===== config.mk =====
export PLATFORM = asap7
export DESIGN_NAME = pkt_con_ejection_arb
export DESIGN_NICKNAME = d
export VERILOG_FILES = /design/src/rtl/pkt_con_ejection_arb.sv
export SDC_FILE = /design/constraint.sdc
export NUM_CORES = 1
export LEC_CHECK = 0
export BUFFER_PORTS_ARGS = -buffer_cell BUFx2_ASAP7_75t_R
export CORE_MARGIN = 2.5
export CORE_UTILIZATION = 30
export CORNER = TC
export DETAILED_ROUTE_END_ITERATION = 8
export MAX_ROUTING_LAYER = M5
export REMOVE_ABC_BUFFERS = 1
export SKIP_LAST_GASP = 1
export SYNTH_ARGS = -nofsm -noshare
export SYNTH_HDL_FRONTEND = slang
export SYNTH_SLANG_ARGS = --single-unit

===== constraint.sdc =====
# times in ps, capacitances in fF
create_clock -name clk -period 2350 [get_ports clk]
set_input_delay 352.5 -clock clk [delete_from_list [all_inputs] [get_ports clk]]
set_output_delay 352.5 -clock clk [all_outputs]
set_load 2 [all_outputs]

===== src/rtl/pkt_con_ejection_arb.sv =====
// Ejection arbiter: merges N_X X-direction and N_Y Y-direction requesters into the
// node's single local ejection channel.
//
// Two QoS classes (in_qos_i=1 is high), each with its own round-robin pointer. High class
// wins normally; a starvation guard forces a low-class grant after STARVE_LIM consecutive
// high-class grants taken while low-class requests wait. The winner is registered in a
// single-entry output stage that drains and refills on the same edge.
//
// Ports:
//   clk, rst_n                         clock, asynchronous active-low reset
//   in_vld_i / in_rdy_o / in_qos_i     per-input request, one-hot accept, class
//   in_type_i/in_src_i/in_tgt_i/in_data_i  packed per-input fields, input i at [i*W +: W]
//   out_vld_o / out_rdy_i              output stage handshake
//   out_qos_o/out_type_o/out_src_o/out_tgt_o/out_data_o/out_idx_o  held flit
//   starve_pulse_o                     one cycle, with the flit of a forced low-class grant
module pkt_con_ejection_arb #(
    parameter int unsigned N_X        = 7,
    parameter int unsigned N_Y        = 7,
    parameter int unsigned TYPE_W     = 4,
    parameter int unsigned ID_W       = 8,
    parameter int unsigned FLIT_W     = 32,
    parameter int unsigned STARVE_LIM = 8
) (
    input  logic                          clk,
    input  logic                          rst_n,
    input  logic [N_X+N_Y-1:0]            in_vld_i,
    output logic [N_X+N_Y-1:0]            in_rdy_o,
    input  logic [N_X+N_Y-1:0]            in_qos_i,
    input  logic [(N_X+N_Y)*TYPE_W-1:0]   in_type_i,
    input  logic [(N_X+N_Y)*ID_W-1:0]     in_src_i,
    input  logic [(N_X+N_Y)*ID_W-1:0]     in_tgt_i,
    input  logic [(N_X+N_Y)*FLIT_W-1:0]   in_data_i,
    output logic                          out_vld_o,
    input  logic                          out_rdy_i,
    output logic                          out_qos_o,
    output logic [TYPE_W-1:0]             out_type_o,
    output logic [ID_W-1:0]               out_src_o,
    output logic [ID_W-1:0]               out_tgt_o,
    output logic [FLIT_W-1:0]             out_data_o,
    output logic [3:0]                    out_idx_o,
    output logic                          starve_pulse_o
);

    localparam int unsigned N     = N_X + N_Y;
    localparam int unsigned IDX_W = 4;  // out_idx is 4 bits, so N must not exceed 16

    localparam logic [0:0] ST_NORMAL = 1'b0;
    localparam logic [0:0] ST_FORCE  = 1'b1;

    logic [N-1:0]       hi_req, lo_req, sel_req;
    logic [IDX_W-1:0]   sel_ptr, win_idx, cand_idx, win_next;
    logic [31:0]        cand;
    logic               use_lo, win_vld, load, grant_hi, grant_lo;
    logic [TYPE_W-1:0]  win_type;
    logic [ID_W-1:0]    win_src, win_tgt;
    logic [FLIT_W-1:0]  win_data;

    logic [IDX_W-1:0]   rr_hi_q, rr_hi_d, rr_lo_q, rr_lo_d;
    logic [0:0]         state_q, state_d;
    logic [7:0]         age_q, age_d;
    logic               pulse_q, pulse_d;
    logic               vld_q, vld_d, qos_q, qos_d;
    logic [TYPE_W-1:0]  type_q, type_d;
    logic [ID_W-1:0]    src_q, src_d, tgt_q, tgt_d;
    logic [FLIT_W-1:0]  data_q, data_d;
    logic [IDX_W-1:0]   idx_q, idx_d;

    // Winner selection: circular first-set search from the class pointer.
    always_comb begin
        hi_req   = in_vld_i & in_qos_i;
        lo_req   = in_vld_i & ~in_qos_i;
        // FORCE prefers low class; with no low request it falls back to normal priority.
        use_lo   = (hi_req == '0) || (state_q == ST_FORCE && lo_req != '0);
        sel_req  = use_lo ? lo_req : hi_req;
        sel_ptr  = use_lo ? rr_lo_q : rr_hi_q;
        win_vld  = 1'b0;
        win_idx  = '0;
        cand     = '0;
        cand_idx = '0;
        for (int unsigned k = 0; k < N; k++) begin
            cand = 32'(sel_ptr) + k;
            if (cand >= N) cand = cand - N;
            cand_idx = cand[IDX_W-1:0];
            if (!win_vld && sel_req[cand_idx]) begin
                win_vld = 1'b1;
                win_idx = cand_idx;
            end
        end
        win_next = (win_idx == IDX_W'(N - 1)) ? '0 : win_idx + IDX_W'(1);
    end

    // Field mux for the winner.
    always_comb begin
        win_type = '0;
        win_src  = '0;
        win_tgt  = '0;
        win_data = '0;
        for (int unsigned i = 0; i < N; i++) begin
            if (win_idx == IDX_W'(i)) begin
                win_type = in_type_i[i*TYPE_W +: TYPE_W];
                win_src  = in_src_i[i*ID_W +: ID_W];
                win_tgt  = in_tgt_i[i*ID_W +: ID_W];
                win_data = in_data_i[i*FLIT_W +: FLIT_W];
            end
        end
    end

    // Handshake, output stage and pointer update.
    always_comb begin
        load     = !vld_q || out_rdy_i;
        grant_hi = load && win_vld && !use_lo;
        grant_lo = load && win_vld && use_lo;
        in_rdy_o = '0;
        if (load && win_vld) in_rdy_o[win_idx] = 1'b1;

        vld_d   = vld_q;
        qos_d   = qos_q;
        type_d  = type_q;
        src_d   = src_q;
        tgt_d   = tgt_q;
        data_d  = data_q;
        idx_d   = idx_q;
        rr_hi_d = rr_hi_q;
        rr_lo_d = rr_lo_q;
        if (load) begin
            vld_d = win_vld;
            if (win_vld) begin
                qos_d  = !use_lo;
                type_d = win_type;
                src_d  = win_src;
                tgt_d  = win_tgt;
                data_d = win_data;
                idx_d  = win_idx;
                if (use_lo) rr_lo_d = win_next;
                else        rr_hi_d = win_next;
            end
        end
    end

    // Starvation guard.
    always_comb begin
        state_d = state_q;
        age_d   = age_q;
        pulse_d = 1'b0;
        case (state_q)
            ST_NORMAL: begin
                if (lo_req == '0 || grant_lo) begin
                    age_d = '0;
                end else if (grant_hi && age_q != 8'hFF) begin
                    age_d = age_q + 8'd1;
                end
                // Enter FORCE on the grant that reaches the limit so the very next grant is low.
                if (lo_req != '0 && age_d == 8'(STARVE_LIM)) state_d = ST_FORCE;
            end
            ST_FORCE: begin
                if (lo_req == '0) begin
                    state_d = ST_NORMAL;
                    age_d   = '0;
                end else if (grant_lo) begin
                    state_d = ST_NORMAL;
                    age_d   = '0;
                    pulse_d = 1'b1;
                end
            end
            default: begin
                state_d = ST_NORMAL;
                age_d   = '0;
            end
        endcase
    end

    always_ff @(posedge clk or negedge rst_n) begin
        if (!rst_n) begin
            vld_q   <= 1'b0;
            qos_q   <= 1'b0;
            type_q  <= '0;
            src_q   <= '0;
            tgt_q   <= '0;
            data_q  <= '0;
            idx_q   <= '0;
            rr_hi_q <= '0;
            rr_lo_q <= '0;
            state_q <= ST_NORMAL;
            age_q   <= '0;
            pulse_q <= 1'b0;
        end else begin
            vld_q   <= vld_d;
            qos_q   <= qos_d;
            type_q  <= type_d;
            src_q   <= src_d;
            tgt_q   <= tgt_d;
            data_q  <= data_d;
            idx_q   <= idx_d;
            rr_hi_q <= rr_hi_d;
            rr_lo_q <= rr_lo_d;
            state_q <= state_d;
            age_q   <= age_d;
            pulse_q <= pulse_d;
        end
    end

    assign out_vld_o      = vld_q;
    assign out_qos_o      = qos_q;
    assign out_type_o     = type_q;
    assign out_src_o      = src_q;
    assign out_tgt_o      = tgt_q;
    assign out_data_o     = data_q;
    assign out_idx_o      = idx_q;
    assign starve_pulse_o = pulse_q;

endmodule


# Yosys cells after proc, flatten, opt, wreduce, memory -nomap -nowiden
# Index checks and enable logic that the tools add are counted.
# op_classes
add_sub_neg	29
n_lt_le_gt_ge	30
eq_ne	16
mux	145
bitwise_logic	5
reduce_logical	45
# ops
operator	count
$mux W32	14
$mux W8	33
$mux W4	44
$lt A4 B5 Y1 const B	15
$ge A5 B4 Y1 const B	13
$bmux W1 S4	14
$sub A4 B4 Y4 const B	14
$mux W1	35
$add A4 B4 Y5 const B	6
$and A14 B14 Y14	2
$logic_not A14 Y1	2
$mux W14	2
$eq A4 B4 Y1 const B	6
$add A4 B3 Y5 const B	4
$logic_and A1 B1 Y1	20
$eq A4 B3 Y1 const B	4
$pmux W8 S2	1
$logic_not A1 Y1	15
$not A14 Y14	1
$reduce_bool A14 Y1	1
$add A4 B2 Y5 const B	2
$add A8 B1 Y8 const B	1
$eq A4 B2 Y1 const B	2
$eq A8 B4 Y1 const B	1
14 further kinds	18
# word_totals
ff_bits	76
in_bits	759

# Depth between registers and ports, before layout
# Gate-level depths: netlist of run 1.
# depth
word_depth	65
ltp_mapped	27
ltp_nobuf	19

# Worst setup path before layout of run 1
# OpenSTA, ideal clock, no wires.
# synth_path
path_kind	input to output
start	input port in_qos_i[2]
end	output port in_rdy_o[6]
arrival_ps	1057.8
t_required_ps	1997.5
path_slack_ps	939.7
path_stages	22
n_path_buf	6
path_cell_list	INVx1 > AO22x1 > OR5x1 > BUFx3 > OAI21x1 > AOI211x1 > BUFx3 > MAJx2 > XNOR2x1 > OA31x2 > AOI22x1 > AOI211x1 > BUFx3 > AND4x1 > OR4x1 > OA211x2 > AOI21x1 > BUFx3 > AND4x1 > BUFx2 > BUFx2 > AND2x2
# synth_between
elab_chain_cells	55
# synth_rtl
element	line	rtl
from (decl)	28	input logic [N_X+N_Y-1:0] in_qos_i,
parallel branches: the longest is 54 deep, another holds $add A4 B1 Y5	-	
$mux W14 *	114	if (load && win_vld) in_rdy_o[win_idx] = 1'b1;
to (decl)	27	output logic [N_X+N_Y-1:0] in_rdy_o,
# Mark *: on every way between the ends. The select of a mux whose other input is x is not followed.

# Worst setup path in the final report of run 1
# layout_path
start	input port in_qos_i[2]
end	output port in_rdy_o[1]
# The elaborated chain is that of the path after synthesis.

==> out/metrics.yaml, run 1 <==
final_layout:
  drive_above_1_share_pct: 52.6
  final_cell_area_um2: 251
  syn_to_final_growth_pct: 32.4
  fillCellCount: 3268
  nets: 3155
  antennaDiodeCount: 0
  fin_util_pct: 40.3
grt:
  gr-usage-all-layers_pct: 20.6
  gr-total-overflow: 0
  grt_start_max_net_pins: 75
  first_global_vias: 20500
  grt_pass1_wl_mm: 16.7
placement:
  post_dp_cell_area_um2: 248
  port_buffers: 831
  dpl.hpwl_mm: 10.2
  gp_congestion: 0.752
setup_path:
  crit_slowest_cell: "AO211x2"
  critical_path_required_ps: 1998
  endpoint_kind: "output pin"
  worstPathMaxFanout: 44
  critical-path-max-stage-delay_ps: 144
  worstPathArrival_ps: 1498
  path_cells: "BUFx2 > INVx1 > AO22x1 > OR5x1 > OAI21x1 > AO211x2 > AND3x1 > AOI221x1 > AOI21x1 > OAI21x1 > AOI211x1 > AND4x1 > OAI21x1 > AND4x1 > AND3x1 > BUFx3 > AND3x1 > AND2x2 > BUFx2"
  critPathKind: "in2out"
  critPathLaunchType: "input pin"
clocking:
  insertion_delay_ps: 62
  cts_tree: "done"
  cts_buffer_depth: 2
  clkTransAtPathRegs_ps: 18
  postCtsHoldBufs: 0
  cts_max_level: 3
  cts_sinks: 76
  post-cts-setup-buffer-count: 0
  ctsResizeCount: 0
  clockRootBuffer: "BUFx8"
  cts_buffers: 9
floorplanning:
  die_w_um: 30.1
  die_area_um2: 908
  core_um2: 622
  start_util_pct: 30.4
  ios: 832
  num_rows: 92
  fp.dieH_um: 30.1
synth:
  netlist_instances: 1621
  synthArstFlopShare_pct: 100
  ys_seq_elements: 76
  yosys.area.top_type: "DFFASRHQNx1"
  syn_area_per_cell_um2: 0.117
  synth_top_area_share_pct: 15.2
  ys_seq_area_share_pct: 15.2
  synth_area_leaders: "DFFASRHQNx1 15%, AO32x1 11%, OA21x2 6.1%"
  yosys_warnings: 1
  synth.distinct_cells: 46
  synth_area_um2: 189
  synth_flop_cell: "DFFASRHQNx1"
  yosysMostFrequentCell: "AO32x1"
  yosys-top-cells-count: "185 x AO32x1, 129 x BUFx2, 114 x AO21x1, 114 x OA21x2, 107 x AND2x2"
timing:
  final.min_clock_period_ps: 1850
  setup_violations: 0
  timing.fmax_ghz: 0.540
  fin_skew_ps: 4.66
  slew_violations: 0
  relSlewSlack_pct: 6.85
  hold_ws_ps: 63.5
  tightest_slew_ps: 298
  grt_setup_unrepaired: "no"
  tns_ps: 0
  fin_crit_sh_pct: 78.7
  final-hold-violation-count: 0
routing:
  route.m4.wl_mm: 2.71
  dr_total_vias: 24900
  m2_length_mm: 3.88
  drc: 0
  via_per_inst: 9.63
  wl_m3_mm: 5.07
  drt_wl_total_mm: 12.8
  wl_per_cell_um: 4.94
  first_iter_violations: 953
  postRouteAntennaNets: 0
  dr.pass1.iters: 5
status:
  outcome: "finished clean"
run:
  maxCapViolations: 0
min_path:
  hold_path.class: "reg2reg"
kinds of logic (layout without fill, tap and decap cells):
group / Yosys count / in the layout / synth area share [%]
XOR/XNOR: 11 / 11 / 0.939
adder cells (fa/ha/maj): 1 / 1 / 0.0693
AO/OA/AOI/OAI: 745 / 745 / 49.2
other: 1 / 76 / 0.0231
flip-flops: 76 / 76 / 15.2
AND/OR/NAND/NOR: 516 / 516 / 25.4
buffers and inverters: 271 / 976 / 9.19
worst paths after layout:
check / from / to / slack (ps) / cells past startpoint
max: in_qos_i[2] / in_rdy_o[1] / 500 / 19
max in group asynchronous: rst_n / out_tgt_o[6]$_DFFE_PN0P_ / 1905 / 2
min reg2reg: age_q[7]$_DFFE_PN0P_ / age_q[7]$_DFFE_PN0P_ / 63 / 1
min: age_q[7]$_DFFE_PN0P_ / age_q[7]$_DFFE_PN0P_ / 63 / 1
min in group asynchronous: rst_n / out_qos_o$_DFFE_PN0P_ / 296 / 1
max reg2reg: state_q$_DFF_PN0_ / out_data_o[9]$_DFFE_PN0P_ / 1124 / 19
placed cells by master (no fill, tap or decap), types with 76 or more instances in the layout:
| cell | n |
|---|---|
| AO21x1 | 113 |
| DFFASRHQNx1 | 76 |
| OA21x2 | 114 |
| AND3x1 | 78 |
| OR4x1 | 79 |
| TIEHIx1 | 76 |
| INVx1 | 103 |
| AO32x1 | 185 |
| AND2x2 | 107 |
| BUFx2 | 830 |
| OR3x1 | 88 |
area by class of cell:
| cell class | instances | area (um2) | area share, % |
|---|---|---|---|
| sequential | 76 | 28.8 | 11.5 |
| inverter | 105 | 4.62 | 1.84 |
| tie | 76 | 3.32 | 1.33 |
| multi-input combinational | 1273 | 143 | 57.1 |
| timing repair buffer | 855 | 62.8 | 25.0 |
| tap | 184 | 5.37 | 2.14 |
| clock buffer | 9 | 1.57 | 0.628 |
| clock inverter | 7 | 1.14 | 0.453 |
critical path, delay by kind of cell:
kind | cells | cell delay, ps
AO/OA/AOI/OAI | 8 | 537
buffers and inverters | 4 | 113
AND/OR/NAND/NOR | 7 | 455
through the flow:
step | worst slack, ps | std cells
after global routing | 457 | 2585
after CTS | 512 | 2585
after detailed placement | 514 | 2569
final | 500 | 2585
after floorplan | 473 | 1530
after global placement | 543 | 2569
state kept, by name, summed over array words and instances, names as in the netlist:
| signal | flops |
|---|---|
| age_q | 8 |
| out_data_o | 32 |
| out_idx_o | 4 |
| out_qos_o | 1 |
| out_src_o | 8 |
| out_tgt_o | 8 |
| out_type_o | 4 |
| out_vld_o | 1 |
| rr_hi_q | 4 |
| rr_lo_q | 4 |
| starve_pulse_o | 1 |
| state_q | 1 |
metal layers:
metal / up-vias / track usage (%) / share of wire [%]
M1: 8067 / - / -
M7: - / - / 0
M3: 3298 / 27.7 / 40
M4: 627 / 11.6 / 21
M2: 12900 / 32.0 / 30
M5: 0 / 7.45 / 8.7
M6: 0 / - / 0
Power of run 1 is left out: the tool's default activity adds up to more than one toggle a clock period on the data nets, which glitch-free logic cannot reach.
==> run 2, diff against run 1 <==
==> constraint.sdc (replaced) <==
# times in ps, capacitances in fF
create_clock -name clk -period 1860 [get_ports clk]
set_input_delay 279 -clock clk [delete_from_list [all_inputs] [get_ports clk]]
set_output_delay 279 -clock clk [all_outputs]
set_load 2 [all_outputs]
==> out/metrics.yaml, run 2 (synthesized netlist as in run 1, its figures left out) <==
status:
  outcome: "complete, but fails checks"
  violations: "slew limit"
floorplanning:
  die_w_um: 30.1
  ios: 832
  die_area_um2: 908
  fp.dieH_um: 30.1
  start_util_pct: 30.4
  num_rows: 92
  core_um2: 622
grt:
  grt_start_max_net_pins: 61
  first_global_vias: 20800
  gr-total-overflow: 0
  gr-usage-all-layers_pct: 20.5
  grt_pass1_wl_mm: 16.4
setup_path:
  critPathKind: "in2out"
  rrSetupSlack_ps: 679
  critical_path_required_ps: 1581
  cp_top_family: "simple AND/OR/NAND/NOR gates"
  critical-path-max-stage-delay_ps: 111
  path_cells: "BUFx2 > AO22x1 > OR5x1 > OR3x1 > AND2x2 > AOI211x1 > NAND2x1 > AO32x1 > AOI21x1 > OAI21x1 > AOI211x1 > AND4x1 > AND4x1 > OR3x1 > NOR2x1 > AND4x1 > BUFx3 > AND2x2 > BUFx2"
  cpMostUsedCell: "AND4x1"
  crit_slowest_cell: "AOI211x1"
  crit_buf_inv: 3
  worstPathMaxFanout: 44
  critPathLaunchType: "input pin"
  endpoint_kind: "output pin"
  worstPathArrival_ps: 1320
timing:
  hold_ws_ps: 65.0
  fin_crit_sh_pct: 86.0
  slew_violations: 8
  final-hold-violation-count: 0
  tns_ps: 0
  relSlewSlack_pct: -1.07
  final.min_clock_period_ps: 1599
  setup_violations: 0
  timing.fmax_ghz: 0.625
  grt_setup_unrepaired: "no"
  fin_skew_ps: 5.20
  tightest_slew_ps: 323
clocking:
  post-cts-setup-buffer-count: 0
  cts_buffer_depth: 2
  cts_tree: "done"
  insertion_delay_ps: 62
  cts_buffers: 9
  postCtsHoldBufs: 0
  clkTransAtPathRegs_ps: 18
  cts_sinks: 76
  clockRootBuffer: "BUFx8"
  cts_max_level: 3
  ctsResizeCount: 0
final_layout:
  drive_above_1_share_pct: 52.6
  fillCellCount: 3268
  largest_reg_flops: 32
  syn_to_final_growth_pct: 32.5
  final_cell_mix: "830 x BUFx2, 185 x AO32x1, 114 x OA21x2"
  nets: 3158
  layout_commonest_cell: "BUFx2"
  antennaDiodeCount: 0
routing:
  postRouteAntennaNets: 0
  wl_per_cell_um: 4.90
  dr.pass1.iters: 5
  drc: 0
  first_iter_violations: 781
  via_per_inst: 9.47
  drt_wl_total_mm: 12.7
  dr_total_vias: 24500
min_path:
  hold_path.class: "reg2reg"
placement:
  port_buffers: 831
  dpl.hpwl_mm: 10.2
  gp_congestion: 0.771
run:
  maxCapViolations: 0
==> run 2: cell types whose count changed in the layout (fill, tap and decap cells not counted) <==
cell / before / now
INVx5: 2 / 0
BUFx3: 23 / 26
INVx4: 0 / 1
INVx6: 1 / 2
==> run 2: worst paths after layout <==
path | from | endpoint | cells after the start
min in group asynchronous | rst_n | out_tgt_o[3]$_DFFE_PN0P_ | 1
max reg2reg | state_q$_DFF_PN0_ | out_data_o[1]$_DFFE_PN0P_ | 19
min reg2reg | age_q[7]$_DFFE_PN0P_ | age_q[7]$_DFFE_PN0P_ | 1
min | age_q[7]$_DFFE_PN0P_ | age_q[7]$_DFFE_PN0P_ | 1
max | in_vld_i[7] | in_rdy_o[4] | 19
max in group asynchronous | rst_n | age_q[4]$_DFFE_PN0P_ | 2
==> run 2: per-layer routing <==
metal	global-route usage (%)	wire length (um)	vias to the layer above	part of all wire [%]
M6	-	0	0	0
M1	-	-	8072	-
M4	13.2	2790	675	22
M5	8.70	1260	0	9.9
M2	29.5	3650	12700	29
M7	-	0	-	0
M3	27.0	4990	3083	39
==> run 2: stage by stage <==
step | instances | worst slack, ps | utilization (%) | area [um2]
floorplan | 1530 | 130 | - | 180
global placement | 2572 | 298 | 39.9 | 248
detailed placement | 2572 | 289 | 39.9 | 248
CTS | 2588 | 288 | 40.3 | 251
global route | 2588 | 243 | 40.3 | 251
finish | 2588 | 261 | 40.3 | 251
==> run 2: layout make-up <==
class	instances	area, um2	area share [%]
sequential	76	28.8	11.5
tie	76	3.32	1.32
timing repair buffer	858	63.1	25.1
multi-input combinational	1273	143	57.0
clock buffer	9	1.57	0.627
clock inverter	7	1.14	0.453
tap	184	5.37	2.14
inverter	105	4.62	1.84
Power of run 2 is left out for the same reason.
==> run 3, diff against run 2 <==
==> constraint.sdc (replaced) <==
# times in ps, capacitances in fF
create_clock -name clk -period 1920 [get_ports clk]
set_input_delay 288 -clock clk [delete_from_list [all_inputs] [get_ports clk]]
set_output_delay 288 -clock clk [all_outputs]
set_load 2 [all_outputs]
==> out/metrics.yaml, run 3 (synthesized netlist as in run 1, its figures left out) <==
status:
  outcome: "finished clean"
final_layout:
  final_cell_mix: "830 x BUFx2, 185 x AO32x1, 114 x OA21x2"
  layout_commonest_cell: "BUFx2"
  drive_above_1_share_pct: 52.6
  fillCellCount: 3265
  multi_input_area_um2: 143
  regArea_um2: 28.8
  fin_util_pct: 40.3
  syn_to_final_growth_pct: 32.5
  antennaDiodeCount: 0
  nets: 3157
  largest_reg_flops: 32
routing:
  first_iter_violations: 948
  drc: 0
  dr.pass1.iters: 4
  dr_total_vias: 24900
  wl_per_cell_um: 4.91
  postRouteAntennaNets: 0
  drt_wl_total_mm: 12.7
  via_per_inst: 9.62
clocking:
  cts_tree: "done"
  cts_buffer_depth: 2
  cts_buffers: 9
  post-cts-setup-buffer-count: 0
  cts_sinks: 76
  ctsResizeCount: 0
  clockRootBuffer: "BUFx8"
  clkTransAtPathRegs_ps: 18
  postCtsHoldBufs: 0
  insertion_delay_ps: 62
  cts_max_level: 3
timing:
  timing.fmax_ghz: 0.594
  relSlewSlack_pct: 13.2
  grt_setup_unrepaired: "no"
  setup_violations: 0
  fin_crit_sh_pct: 87.6
  tns_ps: 0
  fin_skew_ps: 5.52
  tightest_slew_ps: 278
  slew_violations: 0
  timing.final.ws_setup_ps: 238
  final.min_clock_period_ps: 1682
  final-hold-violation-count: 0
setup_path:
  critPathLaunchType: "input pin"
  reg2reg_from: "state_q$_DFF_PN0_"
  critical_path_required_ps: 1632
  critPathKind: "in2out"
  worstReg2RegEnd: "out_tgt_o[2]$_DFFE_PN0P_"
  rrSetupSlack_ps: 722
  worstPathArrival_ps: 1394
  endpoint_kind: "output pin"
  r2r.worst_path.cells: 18
  worstPathMaxFanout: 44
floorplanning:
  die_w_um: 30.1
  die_area_um2: 908
  fp.dieH_um: 30.1
  num_rows: 92
  core_um2: 622
  start_util_pct: 30.4
  ios: 832
placement:
  dpl_worst_slack_ps: 260
  gp_congestion: 0.777
  dpl.hpwl_mm: 10.2
  port_buffers: 831
min_path:
  hold_start: "age_q[7]$_DFFE_PN0P_"
  hold_path.class: "reg2reg"
  min_to: "age_q[7]$_DFFE_PN0P_"
  hold_path_depth: 1
grt:
  gr-usage-all-layers_pct: 20.4
  first_global_vias: 20500
  grt_pass1_wl_mm: 16.5
  grt_start_max_net_pins: 61
  gr-total-overflow: 0
run:
  maxCapViolations: 0
[run 3: cell count changes in the layout (fill, tap and decap cells not counted)]
| cell | change |
|---|---|
| INVx6 | -2 |
| BUFx10 | +3 |
| CKINVDCx6p67 | -1 |
| INVx5 | +1 |
| INVx3 | -2 |
| BUFx3 | -1 |
[run 3: area by class of cell]
class	count	share of cell area, %
clock buffers	12	0.871
clock inverters	3	0.203
inverters	105	1.84
multi-input cells	1273	57.0
flip-flops and latches	76	11.5
well taps	184	2.14
tie cells	76	1.32
repair buffers	857	25.1
[run 3: worst max path at each step]
stage / to / start / slack, ps
after detailed placement: in_rdy_o[0] / in_qos_i[8] / 260
after global placement: in_rdy_o[0] / in_qos_i[8] / 286
after global routing: in_rdy_o[0] / in_qos_i[8] / 206
after floorplan: in_rdy_o[6] / in_qos_i[2] / 172
final: in_rdy_o[0] / in_qos_i[8] / 238
after CTS: in_rdy_o[0] / in_qos_i[8] / 261
[run 3: per-stage QoR]
stage	std cells	area, um2	hold slack, ps
2_1_floorplan	1530	180	59.8
3_3_place_gp	2571	248	63.6
3_5_place_dp	2571	248	64.1
4_1_cts	2586	251	63.8
5_1_grt	2586	251	65.6
6_report	2586	251	64.3
[run 3: critical path, cell delays in order]
cell and delay, ps:
BUFx2 22, INVx2 13, AO22x1 28, OR5x1 71, OAI21x1 134, AO211x2 146, AND3x1 55, AOI221x1 31
AOI21x1 51, OAI21x1 36, AOI211x1 74, AND4x1 82, OAI21x1 33, AND4x1 53, AND3x1 76, AND3x1 99
AND2x2 49, BUFx2 23
[run 3: per-layer routing]
| layer | vias up | routed length (um) | GRT usage (%) | share of wire (%) |
|---|---|---|---|---|
| M1 | 8069 | - | - | - |
| M2 | 13000 | 3870 | 31.2 | 30 |
| M3 | 3147 | 5050 | 27.4 | 40 |
| M4 | 620 | 2660 | 12.1 | 21 |
| M5 | 0 | 1120 | 7.48 | 8.8 |
| M6 | 0 | 0 | - | 0 |
| M7 | - | 0 | - | 0 |
Power of run 3 is left out for the same reason.
